==> src/rtl/mips16_pkg.sv <==
// Shared definitions for the MIPS16 multi-cycle control slice.
// Contents: opcode values (IR[15:13]), ALU operation codes, PC source select
// codes, and the sequencer state encoding.
package mips16_pkg;

    localparam logic [2:0] OP_ADD  = 3'b000;
    localparam logic [2:0] OP_ADDI = 3'b001;
    localparam logic [2:0] OP_LW   = 3'b010;
    localparam logic [2:0] OP_SW   = 3'b011;
    localparam logic [2:0] OP_BEQ  = 3'b100;
    localparam logic [2:0] OP_J    = 3'b101;
    localparam logic [2:0] OP_ILL  = 3'b110;
    localparam logic [2:0] OP_HALT = 3'b111;

    localparam logic [3:0] ALU_ADD  = 4'b0000;
    localparam logic [3:0] ALU_SADD = 4'b0001;
    localparam logic [3:0] ALU_SUB  = 4'b0010;

    localparam logic [1:0] PC_INC = 2'b00;
    localparam logic [1:0] PC_BR  = 2'b01;
    localparam logic [1:0] PC_JMP = 2'b10;

    typedef enum logic [2:0] {
        S_IDLE   = 3'd0,
        S_FETCH  = 3'd1,
        S_DECODE = 3'd2,
        S_EXEC   = 3'd3,
        S_MEM    = 3'd4,
        S_WB     = 3'd5,
        S_HALT   = 3'd6,
        S_ERR    = 3'd7
    } state_t;

endpackage

==> src/rtl/mips16_mem_watchdog.sv <==
// Memory request watchdog.
// Counts cycles in which a request is outstanding without acknowledge and
// flags a timeout in the cycle the count would reach MEM_TIMEOUT.
// Ports: clk, rst (async, active high), clear (restart count on entry to a
//        memory state), req, ack, timeout (combinational).
module mips16_mem_watchdog #(
    parameter int MEM_TIMEOUT = 15
) (
    input  logic clk,
    input  logic rst,
    input  logic clear,
    input  logic req,
    input  logic ack,
    output logic timeout
);

    localparam int CW = $clog2(MEM_TIMEOUT + 1);

    logic [CW-1:0] count;

    always_ff @(posedge clk or posedge rst) begin
        if (rst)
            count <= '0;
        else if (clear)
            count <= '0;
        else if (req && !ack)
            count <= count + 1'b1;
    end

    // Fires on the waiting cycle that would bring the count to the limit;
    // an ack in that same cycle suppresses it.
    assign timeout = req && !ack && (count == CW'(MEM_TIMEOUT - 1));

endmodule

==> src/rtl/mips16_multicycle_ctrl.sv <==
// Multi-cycle control sequencer for the MIPS16 datapath.
// Steps each instruction through FETCH/DECODE/EXEC/MEM/WB and decodes the
// datapath strobes combinationally from state (plus mem_ack/alu_zero).
// Ports: clk, rst (async, active high), start, opcode, alu_zero, mem_ack in;
//        mem_req, mem_we, mem_sel, ir_we, pc_we, pc_src, alu_op, alu_src_imm,
//        reg_we, wb_sel, busy, halted, err, retired out.
module mips16_multicycle_ctrl
    import mips16_pkg::*;
#(
    parameter int MEM_TIMEOUT = 15,
    parameter int CNT_W       = 16
) (
    input  logic             clk,
    input  logic             rst,
    input  logic             start,
    input  logic [2:0]       opcode,
    input  logic             alu_zero,
    input  logic             mem_ack,
    output logic             mem_req,
    output logic             mem_we,
    output logic             mem_sel,
    output logic             ir_we,
    output logic             pc_we,
    output logic [1:0]       pc_src,
    output logic [3:0]       alu_op,
    output logic             alu_src_imm,
    output logic             reg_we,
    output logic             wb_sel,
    output logic             busy,
    output logic             halted,
    output logic             err,
    output logic [CNT_W-1:0] retired
);

    state_t state, next;
    logic   retire;
    logic   timeout;
    logic   wd_clear;

    always_ff @(posedge clk or posedge rst) begin
        if (rst)
            state <= S_IDLE;
        else
            state <= next;
    end

    always_ff @(posedge clk or posedge rst) begin
        if (rst)
            retired <= '0;
        else if (retire)
            retired <= retired + 1'b1;
    end

    // Restart the watchdog whenever a memory state is freshly entered
    // (SW goes MEM -> FETCH directly, so this must be edge based).
    assign wd_clear = (next == S_FETCH || next == S_MEM) && (next != state);

    mips16_mem_watchdog #(.MEM_TIMEOUT(MEM_TIMEOUT)) u_wd (
        .clk    (clk),
        .rst    (rst),
        .clear  (wd_clear),
        .req    (mem_req),
        .ack    (mem_ack),
        .timeout(timeout)
    );

    always_comb begin
        next        = state;
        retire      = 1'b0;
        mem_req     = 1'b0;
        mem_we      = 1'b0;
        mem_sel     = 1'b0;
        ir_we       = 1'b0;
        pc_we       = 1'b0;
        pc_src      = PC_INC;
        alu_op      = ALU_ADD;
        alu_src_imm = 1'b0;
        reg_we      = 1'b0;
        wb_sel      = 1'b0;
        busy        = 1'b0;
        halted      = 1'b0;
        err         = 1'b0;

        // ALU controls are held from EXEC through MEM/WB so the address and
        // result stay valid while the datapath consumes them.
        if (state == S_EXEC || state == S_MEM || state == S_WB) begin
            case (opcode)
                OP_ADD:       alu_op = ALU_SADD;
                OP_ADDI:      begin alu_op = ALU_SADD; alu_src_imm = 1'b1; end
                OP_LW, OP_SW: begin alu_op = ALU_ADD;  alu_src_imm = 1'b1; end
                OP_BEQ:       alu_op = ALU_SUB;
                default:      alu_op = ALU_ADD;
            endcase
        end

        case (state)
            S_IDLE: begin
                if (start) next = S_FETCH;
            end
            S_FETCH: begin
                busy    = 1'b1;
                mem_req = 1'b1;
                if (mem_ack) begin
                    ir_we = 1'b1;
                    pc_we = 1'b1;
                    next  = S_DECODE;
                end else if (timeout) begin
                    next = S_ERR;
                end
            end
            S_DECODE: begin
                busy = 1'b1;
                case (opcode)
                    OP_J: begin
                        pc_we  = 1'b1;
                        pc_src = PC_JMP;
                        retire = 1'b1;
                        next   = S_FETCH;
                    end
                    OP_HALT: begin
                        retire = 1'b1;
                        next   = S_HALT;
                    end
                    OP_ILL:  next = S_ERR;
                    default: next = S_EXEC;
                endcase
            end
            S_EXEC: begin
                busy = 1'b1;
                case (opcode)
                    OP_BEQ: begin
                        retire = 1'b1;
                        next   = S_FETCH;
                        if (alu_zero) begin
                            pc_we  = 1'b1;
                            pc_src = PC_BR;
                        end
                    end
                    OP_LW, OP_SW:  next = S_MEM;
                    OP_ADD, OP_ADDI: next = S_WB;
                    default:       next = S_ERR;
                endcase
            end
            S_MEM: begin
                busy    = 1'b1;
                mem_req = 1'b1;
                mem_sel = 1'b1;
                mem_we  = (opcode == OP_SW);
                if (mem_ack) begin
                    if (opcode == OP_SW) begin
                        retire = 1'b1;
                        next   = S_FETCH;
                    end else begin
                        next = S_WB;
                    end
                end else if (timeout) begin
                    next = S_ERR;
                end
            end
            S_WB: begin
                busy   = 1'b1;
                reg_we = 1'b1;
                wb_sel = (opcode == OP_LW);
                retire = 1'b1;
                next   = S_FETCH;
            end
            S_HALT:  halted = 1'b1;
            S_ERR:   err    = 1'b1;
            default: next   = S_ERR;
        endcase
    end

endmodule
==> config.mk <==
export PLATFORM = ihp-sg13g2
export DESIGN_NAME = mips16_multicycle_ctrl
export DESIGN_NICKNAME = d
export VERILOG_FILES = /design/src/rtl/mips16_pkg.sv /design/src/rtl/mips16_mem_watchdog.sv /design/src/rtl/mips16_multicycle_ctrl.sv
export SDC_FILE = /design/constraint.sdc
export NUM_CORES = 1
export LEC_CHECK = 0
export ABC_AREA = 1
export BUFFER_PORTS_ARGS = -buffer_cell sg13g2_buf_4
export CAP_MARGIN = 15
export CORE_UTILIZATION = 28
export DETAILED_ROUTE_END_ITERATION = 12
export SLEW_MARGIN = 0
export SYNTH_ARGS = -nofsm -noshare
export SYNTH_HDL_FRONTEND = slang
export SYNTH_HIERARCHICAL = 1
export SYNTH_SLANG_ARGS = --single-unit
==> constraint.sdc <==
create_clock -name clk -period 1.65 [get_ports clk]
set_input_delay 0.0825 -clock clk [delete_from_list [all_inputs] [get_ports clk]]
set_output_delay 0.0825 -clock clk [all_outputs]
set_load 0.1 [all_outputs]
After elaboration in Yosys (flattened, before gate mapping)
Index checks and enable logic that the tools add are counted.

$add $sub $neg: 2. $mul: 0. Shift-type cells: 0. Reductions and logical operators: 16. Bitwise gates (word level): 0. Order comparisons: 0. Multiplexer cells: 37. Equality and inequality tests: 18. Divide/modulo/power cells: 0.

Operators by type and width (count): $eq A3 B3 Y1 const B (9); $mux W1 (21); $pmux W3 S3 (2); $pmux W3 S6 (1); $add A16 B1 Y16 const B (1); $mux W3 (5); $eq A3 B2 Y1 const B (4); $eq A3 B1 Y1 const B (3); $mux W4 (2); $pmux W2 S2 (2); $reduce_or A2 Y1 (4); $logic_not A3 Y1 (2); $reduce_or A5 Y1 (1); $add A4 B1 Y4 const B (1); $eq A4 B4 Y1 const B (1); $mux W2 (2); $pmux W1 S4 (1); $logic_and A1 B1 Y1 (3); $logic_or A1 B1 Y1 (3); $ne A3 B3 Y1 (1); $pmux W1 S3 (1); $reduce_or A3 Y1 (1); $reduce_bool A2 Y1 (1); $logic_not A1 Y1 (1).

Memories: 0. Bits in read-only memories: 0. Flip-flop bits (word level): 23. Input bits: 8. Bits in latches: 0. Bits in writable memories: 0. Logic and storage cells: 76.

Depth between registers and ports, before layout
Gate-level depths: netlist of the first run.

Word-level depth: 12. Depth in mapped cells: 15. Gate-level depth less buffers: 15.

By module
The synthesis of the first run kept the hierarchy.

Modules (own cells, without submodules): mips16_multicycle_ctrl (area an instance 2188.1 um^2, sequential area each 930.8 um^2, cells each 153, times used 1); mips16_mem_watchdog (area an instance 386.5 um^2, sequential area each 196.0 um^2, cells each 26, times used 1).

Least setup slack after synthesis of the first run
OpenSTA, ideal clock, no wires.

Path kind: reg-to-reg. From: register state[2]. To: register u_wd.count[1]. Path buffers: 0. Setup slack: -0.655 ns. Arrival: 2.187 ns. Stages on the path, launching flop included: 16. Cell sequence: dfrbpq_1 > inv_2 > nor3_2 > inv_2 > nand2_1 > nand2_2 > nor4_1 > nor2_1 > nand2_1 > nand3_1 > a22oi_1 > nor2_1 > nor3_1 > inv_1 > o21ai_1 > nor2b_1.

Longest elaborated chain between the ends: 12. Elaborated cells on any way between the ends: 22.

RTL lines: start, declared (line mips16_multicycle_ctrl.sv:35) `state_t state, next;`; start signal, assigned (line mips16_multicycle_ctrl.sv:44) `state <= next;`; $eq A3 B3 Y1 / $eq A3 B1 Y1 (equally long branches) (line mips16_multicycle_ctrl.sv:96) `case (state)`; $reduce_or A2 Y1 (no source line) (*); $mux W1 (*) (line mips16_multicycle_ctrl.sv:96); net mem_req (line mips16_multicycle_ctrl.sv:19) `output logic mem_req,`; $logic_and A1 B1 Y1 (*) (2 in a row) (line mips16_mem_watchdog.sv:32) `assign timeout = req && !ack && (count == CW'(MEM_TIMEOUT - 1));`; net timeout (line mips16_multicycle_ctrl.sv:37) `logic timeout;`; $mux W3 (*) (line mips16_multicycle_ctrl.sv:107, mips16_multicycle_ctrl.sv:156); $mux W3, on equally long branches (line mips16_multicycle_ctrl.sv:149, mips16_multicycle_ctrl.sv:103); $pmux W3 S6 (*) (line mips16_multicycle_ctrl.sv:96); $eq A3 B1 Y1 / $eq A3 B3 Y1 (equally long branches) (line mips16_multicycle_ctrl.sv:56) `assign wd_clear = (next == S_FETCH || next == S_MEM) && (next != state);`; $logic_or A1 B1 Y1 (line mips16_multicycle_ctrl.sv:56); $logic_and A1 B1 Y1 (*) (line mips16_multicycle_ctrl.sv:56); net wd_clear (line mips16_multicycle_ctrl.sv:38) `logic wd_clear;`; $mux W4 / $reduce_bool A2 Y1 (equally long branches); end signal, assigned (line mips16_mem_watchdog.sv:27) `count <= count + 1'b1;`; end, declared (line mips16_mem_watchdog.sv:19) `logic [CW-1:0] count;`.

The timed path passes the listed nets; every way through them passes the cells marked *. A chain may end at the register's enable or synchronous reset.

Final worst setup path of the first run
From: register state[1]. To: register u_wd.count[1].

Longest elaborated chain between the ends: 12. Elaborated cells on any way between the ends: 22.

RTL lines (line): $eq A3 B3 Y1 / $eq A3 B1 Y1 (equally long branches) (mips16_multicycle_ctrl.sv:96); $reduce_or A2 Y1 (no source line) (*); $mux W1 (*) (mips16_multicycle_ctrl.sv:96); $logic_and A1 B1 Y1 (*) (2 in a row) (mips16_mem_watchdog.sv:32); net timeout (mips16_multicycle_ctrl.sv:37); $mux W3 (*) (mips16_multicycle_ctrl.sv:107, mips16_multicycle_ctrl.sv:156); $mux W3, on equally long branches (mips16_multicycle_ctrl.sv:149, mips16_multicycle_ctrl.sv:103); $pmux W3 S6 (*) (mips16_multicycle_ctrl.sv:96); $eq A3 B1 Y1 / $eq A3 B3 Y1 (equally long branches) (mips16_multicycle_ctrl.sv:56); $logic_or A1 B1 Y1 (mips16_multicycle_ctrl.sv:56); $logic_and A1 B1 Y1 (*) (mips16_multicycle_ctrl.sv:56); net wd_clear (mips16_multicycle_ctrl.sv:38); $mux W4 / $reduce_bool A2 Y1 (equally long branches).

Marked as above.

==> impl_results.md, run 1 <==
- Outcome: finished clean
- Number of hold buffers added after CTS: 0
- Clock Tree Buf Depth: 2
- Area share of the largest cell type after synthesis: 43.76%
- Post-Place Cells: 218
- Routed Metal2 length: 2927 µm
- Sequential area share after synthesis: 43.76%
- I/O pin count: 41
- Cells after Synth: 179
- DRT Wirelength: 4891 µm
- Final setup TNS: 0 ns
- Num tapcells: 0
- Site Rows: 24
- Storage element area: 1132 µm²
- Global-route wire length before repair: 7948 µm
- Largest net degree at the start of global routing: 9
- DR vias/cell: 5.465
- Floorplan core area: 8666 µm²
- Latest clock arrival within the worst-skew pair: 0.19 ns
- Fillers: 574
- CP Cell Sequence: nor2_2 > nand2_2 > nand2_2 > nand2_2 > nor4_2 > nor2_1 > nand2_1 > nand3_1 > a22oi_1 > nor2_1 > nor3_2 > inv_1 > o21ai_1 > nor2b_1
- Fin crit share: 88.94%
- Final hold slack: 0.1175 ns
- Max stage delay cell, worst path: dfrbpq_2
- Max-fanout violation count: 0
- Yosys warns: 4
- H-Tree Depth: 2
- Buf/Inv on CP: 1
- Syn-to-layout area delta: 27.13%
- Max-cap violation count: 0
- Switching Fraction: 45.08%
- Maximum operating frequency: 681.4 MHz
- CP required: 1.73 ns
- Final min period: 1.467 ns
- Combinational Power Share: 50.4%
- Total CTS buffers: 5
- Final hold vios: 0
- Synth Area per Inst: 14.38 µm²
- CP Launch Type: flip-flop
- Count leader, synth: nand2_1
- Routed WL per cell: 21.27 µm
- Critical path startpoint: state[1]$_DFF_PP0_
- TritonCTS clock tree: done
- CP Class: reg -> reg
- DIE WIDTH: 130.9 µm
- Power per Cell Area: 795.3 nW/µm²
- Grt ovf: 0
- Peak supply drop: 4.987 mV
- CTS clk-pin slew, worst paths: 0.05 ns
- Hpwl dp: 3959 µm
- Top area cells in the synthesized netlist: dfrbpq_1 44%, nand2_1 7.0%, nand3_1 5.6%
- Root buffer cell: buf_4
- CP delay by family, top: simple AND/OR/NAND/NOR gates
- Commonest cells post-synth: 25 x nand2_1, 23 x dfrbpq_1, 21 x inv_1
- RSZ-0062 raised after global routing: false
- Sequential cell fraction of total power: 40.0%
- Skew final: 0.007417 ns
- Clock Power Share: 9.5%
- Layout Cells excl Fill: 230
- Nets@finish: 237
- Launching point of the worst reg2reg path: state[1]$_DFF_PP0_
- Hold_sp: start
- Most numerous cell on the critical path: nand2_2
- Total GRT Usage: 4.050%
- Die area: 17,130 µm²
- Switching power: 1174 µW
- Post-synthesis cell type count: 27
- Leak Pwr: 0.3517 µW
- Finish-stage setup viols: 0
- Initial Utilization: 29.71%
- Number of antenna violations at the first check in global routing: 0
- Internal: 1429 µW
- Post-route cell area: 3273 µm²
- DP Worst Slack: 0.1369 ns
- CTS sink count: 23
- Via count: 1,257
- CP Data Arrival Time: 1.55 ns
- Initial DRC Count: 35
- Share of cells above drive strength 1: 34.35%
- Final worst slack: 0.1825 ns
- WL Metal3: 1917 µm
- CP Capture Type: flip-flop
- Antenna Nets Post-Route: 0
- Final GP Congestion: 0.4879
- Pre-antenna DRT Iters: 4
- Post-route DRC: 0
- I/O Buffers: 38
- Final Max Tran Viols: 0
- Crit Path Max Fanout: 7
- Cell accounting for the most synthesized area: dfrbpq_1
- Worst-Margin Slew: 0.2355 ns
- Number of diodes: 0
- Number of global-route vias before repair: 1,267
- Area of the multi-input gates: 1266 µm²
- Placed instance area: 3148 µm²
- Max stage delay on crit path: 0.23 ns
- Metal4 WL: 47 µm
- Die height: 130.9 µm
- Worst hold path type: in -> reg
- Rel. slew slack: 90.61%
- Post-Syn Area: 2575 µm²
- Top_reg_cell synth: dfrbpq_1
- Synth Register Bits: 23
[routing by layer]
layer | vias up | track usage (%) | part of all wire (%)
Metal1 | 694 | - | -
Metal2 | 547 | 11.06 | 60
Metal3 | 16 | 5.831 | 39
Metal4 | 0 | 0 | 0.96
Metal5 | - | 0 | 0
[final timing paths]
| path | end | cells after the start | slack, ns |
|---|---|---|---|
| worst min-delay path | state[0]$_DFF_PP0_ | 3 | 0.12 |
| max in group asynchronous | retired[5]$_DFFE_PP0P_ | 3 | 1.14 |
| worst max register to register | u_wd/count[1]$_DFFE_PP0P_ | 14 | 0.18 |
| worst min register to register | u_wd/count[2]$_DFFE_PP0P_ | 2 | 0.30 |
| min in group asynchronous | u_wd/count[1]$_DFFE_PP0P_ | 2 | 0.18 |
| worst max-delay path | u_wd/count[1]$_DFFE_PP0P_ | 14 | 0.18 |
[power groups by stage]
stage | clock (µW) | combinational (µW) | sequential (µW)
2_1_floorplan | 0 | 814 | 1220
3_3_place_gp | 0 | 1300 | 1040
3_5_place_dp | 0 | 1300 | 1050
4_1_cts | 256 | 1300 | 1040
5_1_grt | 276 | 1410 | 1050
6_report | 248 | 1310 | 1040
[per-stage QoR]
step	power, µW	util [%]
6_report	2603	37.77
2_1_floorplan	2036	-
5_1_grt	2739	37.77
4_1_cts	2597	37.40
3_3_place_gp	2343	36.33
3_5_place_dp	2345	36.33
[worst register-to-register path: stages (launching register included)]
cell      delay [ns]
dfrbpq_2        0.23
nor2_2          0.10
nand2_2         0.12
nand2_2         0.08
nand2_2         0.06
nor4_2          0.10
nor2_1          0.10
nand2_1         0.05
nand3_1         0.12
a22oi_1         0.10
nor2_1          0.05
nor3_2          0.08
inv_1           0.07
o21ai_1         0.05
nor2b_1         0.04
[flip-flops by register name, indices dropped and copies added (netlist names)]
| signal | cells |
|---|---|
| u_wd/count | 4 |
| state | 3 |
| retired | 16 |
[area by class of cell]
class	count	area share [%]
tie cells	2	0.4435
multi-input cells	125	38.69
flip-flops and latches	23	34.59
clock buffers	7	2.661
inverters	27	5.044
repair buffers	45	18.40
clock inverters	1	0.1663
[cells by family after synthesis]
group,Yosys count,synth area share [%]
DFF,23,43.76
xor gates and xnor gates,12,6.766
AOI/OAI and AO/OA,13,4.719
buffers and inverters,30,7.893
and+or+nand+nor,100,36.58
other,1,0.2819
[placed cells by master (no fill, tap or decap)]
| master | count |
|---|---|
| tielo | 2 |
| nand3_1 | 16 |
| and2_1 | 1 |
| o21ai_1 | 6 |
| dfrbpq_2 | 3 |
| nand4_1 | 4 |
| nand2b_1 | 1 |
| dfrbpq_1 | 20 |
| nand3b_1 | 1 |
| nor2_2 | 5 |
| a21oi_1 | 5 |
| nor3_2 | 8 |
| nor4_2 | 1 |
| or3_1 | 1 |
| nor2_1 | 10 |
| nand2_2 | 9 |
| a22oi_1 | 2 |
| inv_2 | 4 |
| buf_1 | 9 |
| buf_4 | 43 |
| nor3_1 | 9 |
| nand2_1 | 24 |
| inv_1 | 22 |
| inv_4 | 2 |
| xnor2_1 | 9 |
| nor2b_2 | 4 |
| nor2b_1 | 6 |
| xor2_1 | 3 |
[repair_timing]
action / in CTS / in global routing
resized for setup: 0 / 2
endpoints found under the setup margin: 0 / 3
setup buffers: 0 / 4
No activity file was read; power rests on OpenSTA's default activity.
==> run 2, diff against run 1 <==
RECOVER_POWER = 25   (was unset)
SKIP_LAST_GASP = 1   (was unset)
TNS_END_PERCENT = 10   (was unset)
==> run 2 against run 1 <==
Effect of this change:
- flip-flop and latch count did not move
- core utilization rose by 0.57 points
- first-iteration DRC count rose by 130%
- clock skew fell by 0.0031 ns
- global-route usage rose by 0.082 points
- clock-buffer cell count did not move
- register-to-register slack got worse by 0.03 ns
- worst setup slack got worse by 0.029 ns
- via count rose by 1.8%
- non-clock buffer count rose by 8
- final cell count rose by 3.5%
- largest cell class unchanged
- highest routed layer unchanged
==> impl_results.md, run 2 (synthesized netlist as in run 1, its figures left out) <==
- Outcome: finished clean (unchanged)
- Worst reg-to-reg setup slack: 0.15 ns (was 0.18 ns)
- Largest net degree at the start of global routing: 9 (unchanged)
- Storage element area: 1132 µm² (unchanged)
- Clock Tree Buf Depth: 2 (unchanged)
- I/O Buffers: 38 (unchanged)
- Nets@finish: 245 (was 237)
- Core Util, Final: 38.34% (was 37.77%)
- WL Metal3: 1939 µm (was 1917 µm)
- Die area: 17,130 µm² (unchanged)
- Finish-stage setup viols: 0 (unchanged)
- Number of hold buffers added after CTS: 0 (unchanged)
- Die height: 130.9 µm (unchanged)
- Power per Cell Area: 793.9 nW/µm² (was 795.3 nW/µm²)
- Commonest cells after routing, fill and taps aside: 42 x buf_4, 24 x nand2_1, 21 x inv_1, 20 x dfrbpq_1, 18 x buf_1 (was 43 x buf_4, 24 x nand2_1, 22 x inv_1, 20 x dfrbpq_1, 16 x nand3_1)
- Hpwl dp: 4013 µm (was 3959 µm)
- Launching point of the worst reg2reg path: state[2]$_DFF_PP0_ (was state[1]$_DFF_PP0_)
- Latest clock arrival within the worst-skew pair: 0.19 ns (about the same)
- Share of cells above drive strength 1: 32.77% (was 34.35%)
- CP Launch Type: flip-flop (unchanged)
- Initial Utilization: 29.71% (unchanged)
- Post-Place Cells: 218 (unchanged)
- Pre-antenna DRT Iters: 4 (unchanged)
- RR Endpoint: u_wd/count[2]$_DFFE_PP0P_ (was u_wd/count[1]$_DFFE_PP0P_)
- Reg with most FFs: retired (unchanged)
- Crit path to: u_wd/count[2]$_DFFE_PP0P_ (was u_wd/count[1]$_DFFE_PP0P_)
- CTS clk-pin slew, worst paths: 0.04 ns (was 0.05 ns)
- Routed Metal2 length: 2950 µm (was 2927 µm)
- Max reg flops: 16 (unchanged)
- Max-fanout violation count: 0 (unchanged)
- Fin crit share: 90.70% (was 88.94%)
- Root buffer cell: buf_4 (unchanged)
- Initial DRC Count: 81 (was 35)
- Area of the multi-input gates: 1263 µm² (was 1266 µm²)
- Global-route wire length before repair: 7956 µm (was 7948 µm)
- Metal4 WL: 70 µm (was 47 µm)
- Worst hold path type: in -> reg (unchanged)
- Final Max Tran Viols: 0 (unchanged)
- Worst-Margin Slew: 0.2274 ns (was 0.2355 ns)
- Rel. slew slack: 90.93% (was 90.61%)
- H-Tree Depth: 2 (unchanged)
- I/O pin count: 41 (unchanged)
- Routed WL per cell: 20.84 µm (was 21.27 µm)
- Post-route DRC: 0 (unchanged)
- Layout Cells excl Fill: 238 (was 230)
- TritonCTS clock tree: done (unchanged)
- Via count: 1,279 (was 1,257)
- Reg2Reg Depth: 16 (was 14)
- Max-cap violation count: 0 (unchanged)
- Skew final: 0.004335 ns (was 0.007417 ns)
- Total GRT Usage: 4.132% (was 4.050%)
- Critical path startpoint: state[2]$_DFF_PP0_ (was state[1]$_DFF_PP0_)
- CP Data Arrival Time: 1.56 ns (was 1.55 ns)
- Leak Pwr: 0.3495 µW (was 0.3517 µW)
- Antenna Nets Post-Route: 0 (unchanged)
- Floorplan core area: 8666 µm² (unchanged)
- Final GP Congestion: 0.4845 (was 0.4879)
- Final hold vios: 0 (unchanged)
- CP required: 1.72 ns (was 1.73 ns)
- Number of diodes: 0 (unchanged)
- Crit Path Max Fanout: 7 (unchanged)
- Biggest regs: retired: 16 flops, u_wd/count: 4 flops, state: 3 flops (unchanged)
- Fillers: 572 (was 574)
- CP Capture Type: flip-flop (unchanged)
- Site Rows: 24 (unchanged)
- Syn-to-layout area delta: 29.03% (was 27.13%)
- Total CTS buffers: 5 (unchanged)
- Maximum operating frequency: 668.2 MHz (was 681.4 MHz)
- DIE WIDTH: 130.9 µm (unchanged)
- Peak supply drop: 5.479 mV (was 4.987 mV)
- Final min period: 1.497 ns (was 1.467 ns)
- Number of antenna violations at the first check in global routing: 0 (unchanged)
- Grt ovf: 0 (unchanged)
- CTS sink count: 23 (unchanged)
- CP Class: reg -> reg (unchanged)
- DR vias/cell: 5.374 (was 5.465)
- Num tapcells: 0 (unchanged)
- DRT Wirelength: 4961 µm (was 4891 µm)
- Commonest non-fill, non-tap cell in the layout: buf_4 (unchanged)
- Number of global-route vias before repair: 1,258 (was 1,267)
==> run 2: changes by cell type in the layout (fill, tap and decap cells not counted) <==
| cell | delta |
|---|---|
| buf_1 | +9 |
| buf_4 | -1 |
| inv_1 | -1 |
| inv_2 | +1 |
| nor2b_1 | +1 |
| nor2b_2 | -1 |
==> run 2: cell type report <==
cell class / instances / share of cell area [%]
Tie cell: 2 / 0.4369
Timing Repair Buffer: 53 / 19.66
Clock buffer: 7 / 2.622
Multi-Input combinational cell: 125 / 38.01
Clock inverter: 1 / 0.1638
Sequential cell: 23 / 34.08
Inverter: 27 / 5.025
==> run 2: stage by stage <==
stage	power, µW	setup TNS [ns]	hold WS, ns	cell area (µm²)	setup slack, ns
6_report	2637	0	0.1284	3322	0.1534
5_1_grt	2782	-0.04588	0.1292	3322	-0.02010
4_1_cts	2600	0	0.1173	3233	0.1078
3_5_place_dp	2345	0	0.2866	3141	0.1264
3_3_place_gp	2341	0	0.2795	3141	0.2051
2_1_floorplan	2035	-2.209	0.2233	2605	-0.4118
==> run 2: critical path: stages, from the launching register on <==
cell	delay, ns
dfrbpq_2	0.23
inv_2	0.05
nor3_2	0.12
inv_2	0.06
nand2_2	0.05
nand2_2	0.07
nor4_2	0.15
nor2_2	0.07
nand2_1	0.05
nand3_1	0.12
buf_1	0.10
nand3_1	0.04
and2_1	0.09
nor3_2	0.04
inv_2	0.04
nand2_1	0.05
a21oi_1	0.06
==> run 2: repair_timing <==
action	in CTS	in global routing
resized for setup	0	4
setup endpoints to repair	0	4
setup buffers	0	12
==> run 2: how the worst min path moves through the flow <==
stage	startpoint	to	cells after the start	slack, ns
after floorplan	mem_ack	u_wd/count[0]$_DFFE_PP0P_	3	0.22
after global placement	u_wd/count[2]$_DFFE_PP0P_	u_wd/count[2]$_DFFE_PP0P_	2	0.28
after detailed placement	u_wd/count[2]$_DFFE_PP0P_	u_wd/count[2]$_DFFE_PP0P_	2	0.29
final	start	state[0]$_DFF_PP0_	3	0.13
after CTS	start	state[0]$_DFF_PP0_	3	0.12
after global routing	start	state[0]$_DFF_PP0_	3	0.13
==> run 2: per-layer routing <==
metal   track usage (%)  vias up  share of wire (%)
Metal2            11.33      555                 59
Metal1                -      707                  -
Metal4                0        0                1.4
Metal3            5.912       17                 39
Metal5                0        -                  0
==> run 2: where the power goes <==
part	switching [µW]	total, µW	internal (µW)
registers	115	1040	925
logic	954	1350	396
clock network	121	248	127
total	1190	2640	1450
==> run 3, diff against run 2 <==
ABC_AREA = unset   (was 1)
==> run 3 against run 2 <==
Effect of this change:
- core utilization decreased by 1.8 points
- sequential power down 5%
- worst setup slack worse by 0.10 ns
- flip-flop and latch count unchanged
- final cell count down 3.4%
- critical endpoint is now u_wd/count[3]$_DFFE_PP0P_
- largest cell class unchanged
- largest power group unchanged
==> impl_results.md, run 3 <==
- Worst-Margin Slew: 0.2729 ns (was 0.2274 ns)
- Total GRT Usage: 4.266% (was 4.132%)
- Biggest regs: retired: 16 flops, u_wd/count: 4 flops, state: 3 flops (unchanged)
- RSZ-0062 raised after global routing: true
- Final hold slack: 0.1988 ns (was 0.1284 ns)
- Root buffer cell: buf_4 (unchanged)
- Outcome: finished clean (unchanged)
- Syn-to-layout area delta: 26.66% (was 29.03%)
- Internal: 1420 µW (was 1448 µW)
- Cell accounting for the most synthesized area: dfrbpq_1 (unchanged)
- CP Data Arrival Time: 1.67 ns (was 1.56 ns)
- Synth Register Bits: 23 (unchanged)
- Reg with most FFs: retired (unchanged)
- Routed WL per cell: 22.49 µm (was 20.84 µm)
- TritonCTS clock tree: done (unchanged)
- Max-fanout violation count: 0 (unchanged)
- CP Capture Type: flip-flop (unchanged)
- Num tapcells: 0 (unchanged)
- H-Tree Depth: 2 (unchanged)
- Top_reg_cell synth: dfrbpq_1 (unchanged)
- Pre-antenna DRT Iters: 4 (unchanged)
- Hold depth: 3 (unchanged)
- Reg2Reg Depth: 12 (was 16)
- DRT Wirelength: 5172 µm (was 4961 µm)
- Final hold vios: 0 (unchanged)
- Fin crit share: 96.85% (was 90.70%)
- RR Endpoint: u_wd/count[3]$_DFFE_PP0P_ (was u_wd/count[2]$_DFFE_PP0P_)
- Crit Path Max Fanout: 4 (was 7)
- Max reg flops: 16 (unchanged)
- Number of antenna violations at the first check in global routing: 0 (unchanged)
- Global-route wire length before repair: 8438 µm (was 7956 µm)
- Die area: 17,390 µm² (was 17,130 µm²)
- CP Launch Type: flip-flop (unchanged)
- Die height: 131.9 µm (was 130.9 µm)
- Commonest cells after routing, fill and taps aside: 42 x buf_4, 22 x buf_1, 22 x dfrbpq_1, 15 x nor2_1 (was 42 x buf_4, 24 x nand2_1, 21 x inv_1, 20 x dfrbpq_1, 18 x buf_1)
- Post-Place Cells: 217 (was 218)
- Initial Utilization: 28.82% (was 29.71%)
- Largest net degree at the start of global routing: 9 (unchanged)
- Grt ovf: 0 (unchanged)
- Synth Area per Inst: 15.27 µm² (was 14.38 µm²)
- I/O Buffers: 38 (unchanged)
- Sequential cell fraction of total power: 39.8% (was 39.4%)
- Post-synthesis cell type count: 34 (was 27)
- I/O pin count: 41 (unchanged)
- CP Class: reg -> reg (unchanged)
- Total CTS buffers: 5 (unchanged)
- Final GP Congestion: 0.4694 (was 0.4845)
- Skew final: 0.004705 ns (was 0.004335 ns)
- Count leader, synth: dfrbpq_1 (was nand2_1)
- Commonest cells post-synth: 23 x dfrbpq_1, 15 x nor2_1, 13 x nor3_1, 13 x xor2_1, 12 x inv_1 (was 25 x nand2_1, 23 x dfrbpq_1, 21 x inv_1)
- Leak Pwr: 0.3782 µW (was 0.3495 µW)
- Hold_sp: mem_ack (was start)
- Via count: 1,298 (was 1,279)
- Final min period: 1.598 ns (was 1.497 ns)
- Maximum operating frequency: 625.8 MHz (was 668.2 MHz)
- Site Rows: 25 (was 24)
- Worst reg-to-reg setup slack: 0.05 ns (was 0.15 ns)
- Switching Fraction: 42.88% (was 45.10%)
- Yosys warns: 4 (unchanged)
- CP required: 1.72 ns (about the same)
- Number of diodes: 0 (unchanged)
- Initial DRC Count: 94 (was 81)
- Number of global-route vias before repair: 1,390 (was 1,258)
- Commonest non-fill, non-tap cell in the layout: buf_4 (unchanged)
- Floorplan core area: 9117 µm² (was 8666 µm²)
- Power Total: 2486 µW (was 2637 µW)
- Post-Syn Area: 2627 µm² (was 2575 µm²)
- DIE WIDTH: 131.9 µm (was 130.9 µm)
- Worst hold path type: in -> reg (unchanged)
- Latest clock arrival within the worst-skew pair: 0.19 ns (about the same)
- CTS sink count: 23 (unchanged)
- Finish-stage setup viols: 0 (unchanged)
- CTS clk-pin slew, worst paths: 0.04 ns (about the same)
- Nets@finish: 237 (was 245)
- Antenna Nets Post-Route: 0 (unchanged)
- Combinational Power Share: 50.2% (was 51.2%)
- Area share of the largest cell type after synthesis: 42.89% (was 43.76%)
- Sequential area share after synthesis: 42.89% (was 43.76%)
- Clock Tree Buf Depth: 2 (unchanged)
- Max-cap violation count: 0 (unchanged)
- Clock Power Share: 9.9% (was 9.4%)
- Power per Cell Area: 747.1 nW/µm² (was 793.9 nW/µm²)
- Cells after Synth: 172 (was 179)
- Share of cells above drive strength 1: 22.61% (was 32.77%)
- Final Max Tran Viols: 0 (unchanged)
- Worst Hold End: state[1]$_DFF_PP0_ (was state[0]$_DFF_PP0_)
- Top area cells in the synthesized netlist: dfrbpq_1 43%, xor2_1 7.2%, nor3_1 4.5% (was dfrbpq_1 44%, nand2_1 7.0%, nand3_1 5.6%)
- Switching power: 1066 µW (was 1189 µW)
- Rel. slew slack: 89.12% (was 90.93%)
- Launching point of the worst reg2reg path: state[2]$_DFF_PP0_ (unchanged)
- Post-route DRC: 0 (unchanged)
- Layout Cells excl Fill: 230 (was 238)
- DR vias/cell: 5.643 (was 5.374)
- Peak supply drop: 6.776 mV (was 5.479 mV)
- Fillers: 599 (was 572)
- Hpwl dp: 4164 µm (was 4013 µm)
==> run 3: cell types whose count changed in the layout (fill, tap and decap cells not counted), sizes merged, moves of 4 or more <==
cell    delta
inv       -15
nor2b      -4
a21oi      +6
buf        +4
and2       +6
xnor2      -4
nand2b     +5
xor2      +10
nand3     -10
nor3       -4
nand2     -22
==> run 3: metal layers <==
metal	track usage [%]	up-vias	wire [µm]
Metal4	0	0	63
Metal2	10.87	574	2827
Metal3	6.707	12	2282
Metal5	0	-	0
Metal1	-	712	-
==> run 3: cell type report <==
| cell class | count | area, µm² | area share (%) |
|---|---|---|---|
| Clock buffer | 7 | 87.09 | 2.617 |
| Clock inverter | 1 | 5.443 | 0.1636 |
| Inverter | 12 | 65.32 | 1.963 |
| Multi-Input combinational cell | 127 | 1330 | 39.97 |
| Sequential cell | 23 | 1129 | 33.92 |
| Tie cell | 2 | 14.52 | 0.4362 |
| Timing Repair Buffer | 58 | 696.7 | 20.94 |
==> run 3: logic make-up after synthesis <==
group                  Yosys count  synth area share [%]
buffers and inverters           21                 7.183
flip-flops                      23                 42.89
AND/OR/NAND/NOR                 83                 29.77
AO/OA/AOI/OAI                   25                 9.249
XOR/XNOR                        18                 9.945
multiplexers                     1                0.6906
other                            1                0.2763
==> run 3: through the flow <==
step | TNS (ns) | utilization, % | cell area, µm² | setup WS, ns
6_report | 0 | 36.50 | 3328 | 0.05204
5_1_grt | -0.5415 | 36.50 | 3328 | -0.1385
4_1_cts | 0 | 36.00 | 3282 | 0.04313
3_5_place_dp | 0 | 34.99 | 3190 | 0.06213
3_3_place_gp | 0 | 34.99 | 3190 | 0.1054
2_1_floorplan | -4.160 | - | 2674 | -0.7188
==> run 3: what timing repair did <==
| item | 4_1_cts | 5_1_grt |
|---|---|---|
| setup buffers | 0 | 5 |
| endpoints found under the setup margin | 0 | 4 |
| resized for setup | 0 | 2 |
| hold buffers | 0 | 0 |
==> run 3: how the worst max path moves through the flow <==
stage,from,endpoint,slack [ns]
5_1_grt,state[2]$_DFF_PP0_,u_wd/count[0]$_DFFE_PP0P_,-0.14
4_1_cts,state[2]$_DFF_PP0_,u_wd/count[2]$_DFFE_PP0P_,0.04
3_3_place_gp,state[2]$_DFF_PP0_,u_wd/count[2]$_DFFE_PP0P_,0.11
2_1_floorplan,state[0]$_DFF_PP0_,u_wd/count[2]$_DFFE_PP0P_,-0.72
6_report,state[2]$_DFF_PP0_,u_wd/count[3]$_DFFE_PP0P_,0.05
3_5_place_dp,state[2]$_DFF_PP0_,u_wd/count[2]$_DFFE_PP0P_,0.06
==> run 3: worst max-delay path, stage by stage, from the launching register on <==
cell and delay [ns]:
dfrbpq_1 0.19, nor2b_2 0.12, nand2_2 0.06, o21ai_1 0.06, nor2b_2 0.16, nand3b_1 0.11, nor3_2 0.10, nand2b_1 0.09
o21ai_1 0.12, a22oi_1 0.10, or4_1 0.22, a21oi_2 0.11, a21oi_1 0.05
==> run 3: power by group through the flow <==
stage                     clock (µW)  sequential (µW)  combinational, µW
after floorplan                    0             1160                812
after global placement             0              998               1220
after detailed placement           0             1000               1230
after CTS                        258              992               1240
after global routing             283             1000               1340
final                            247              990               1250
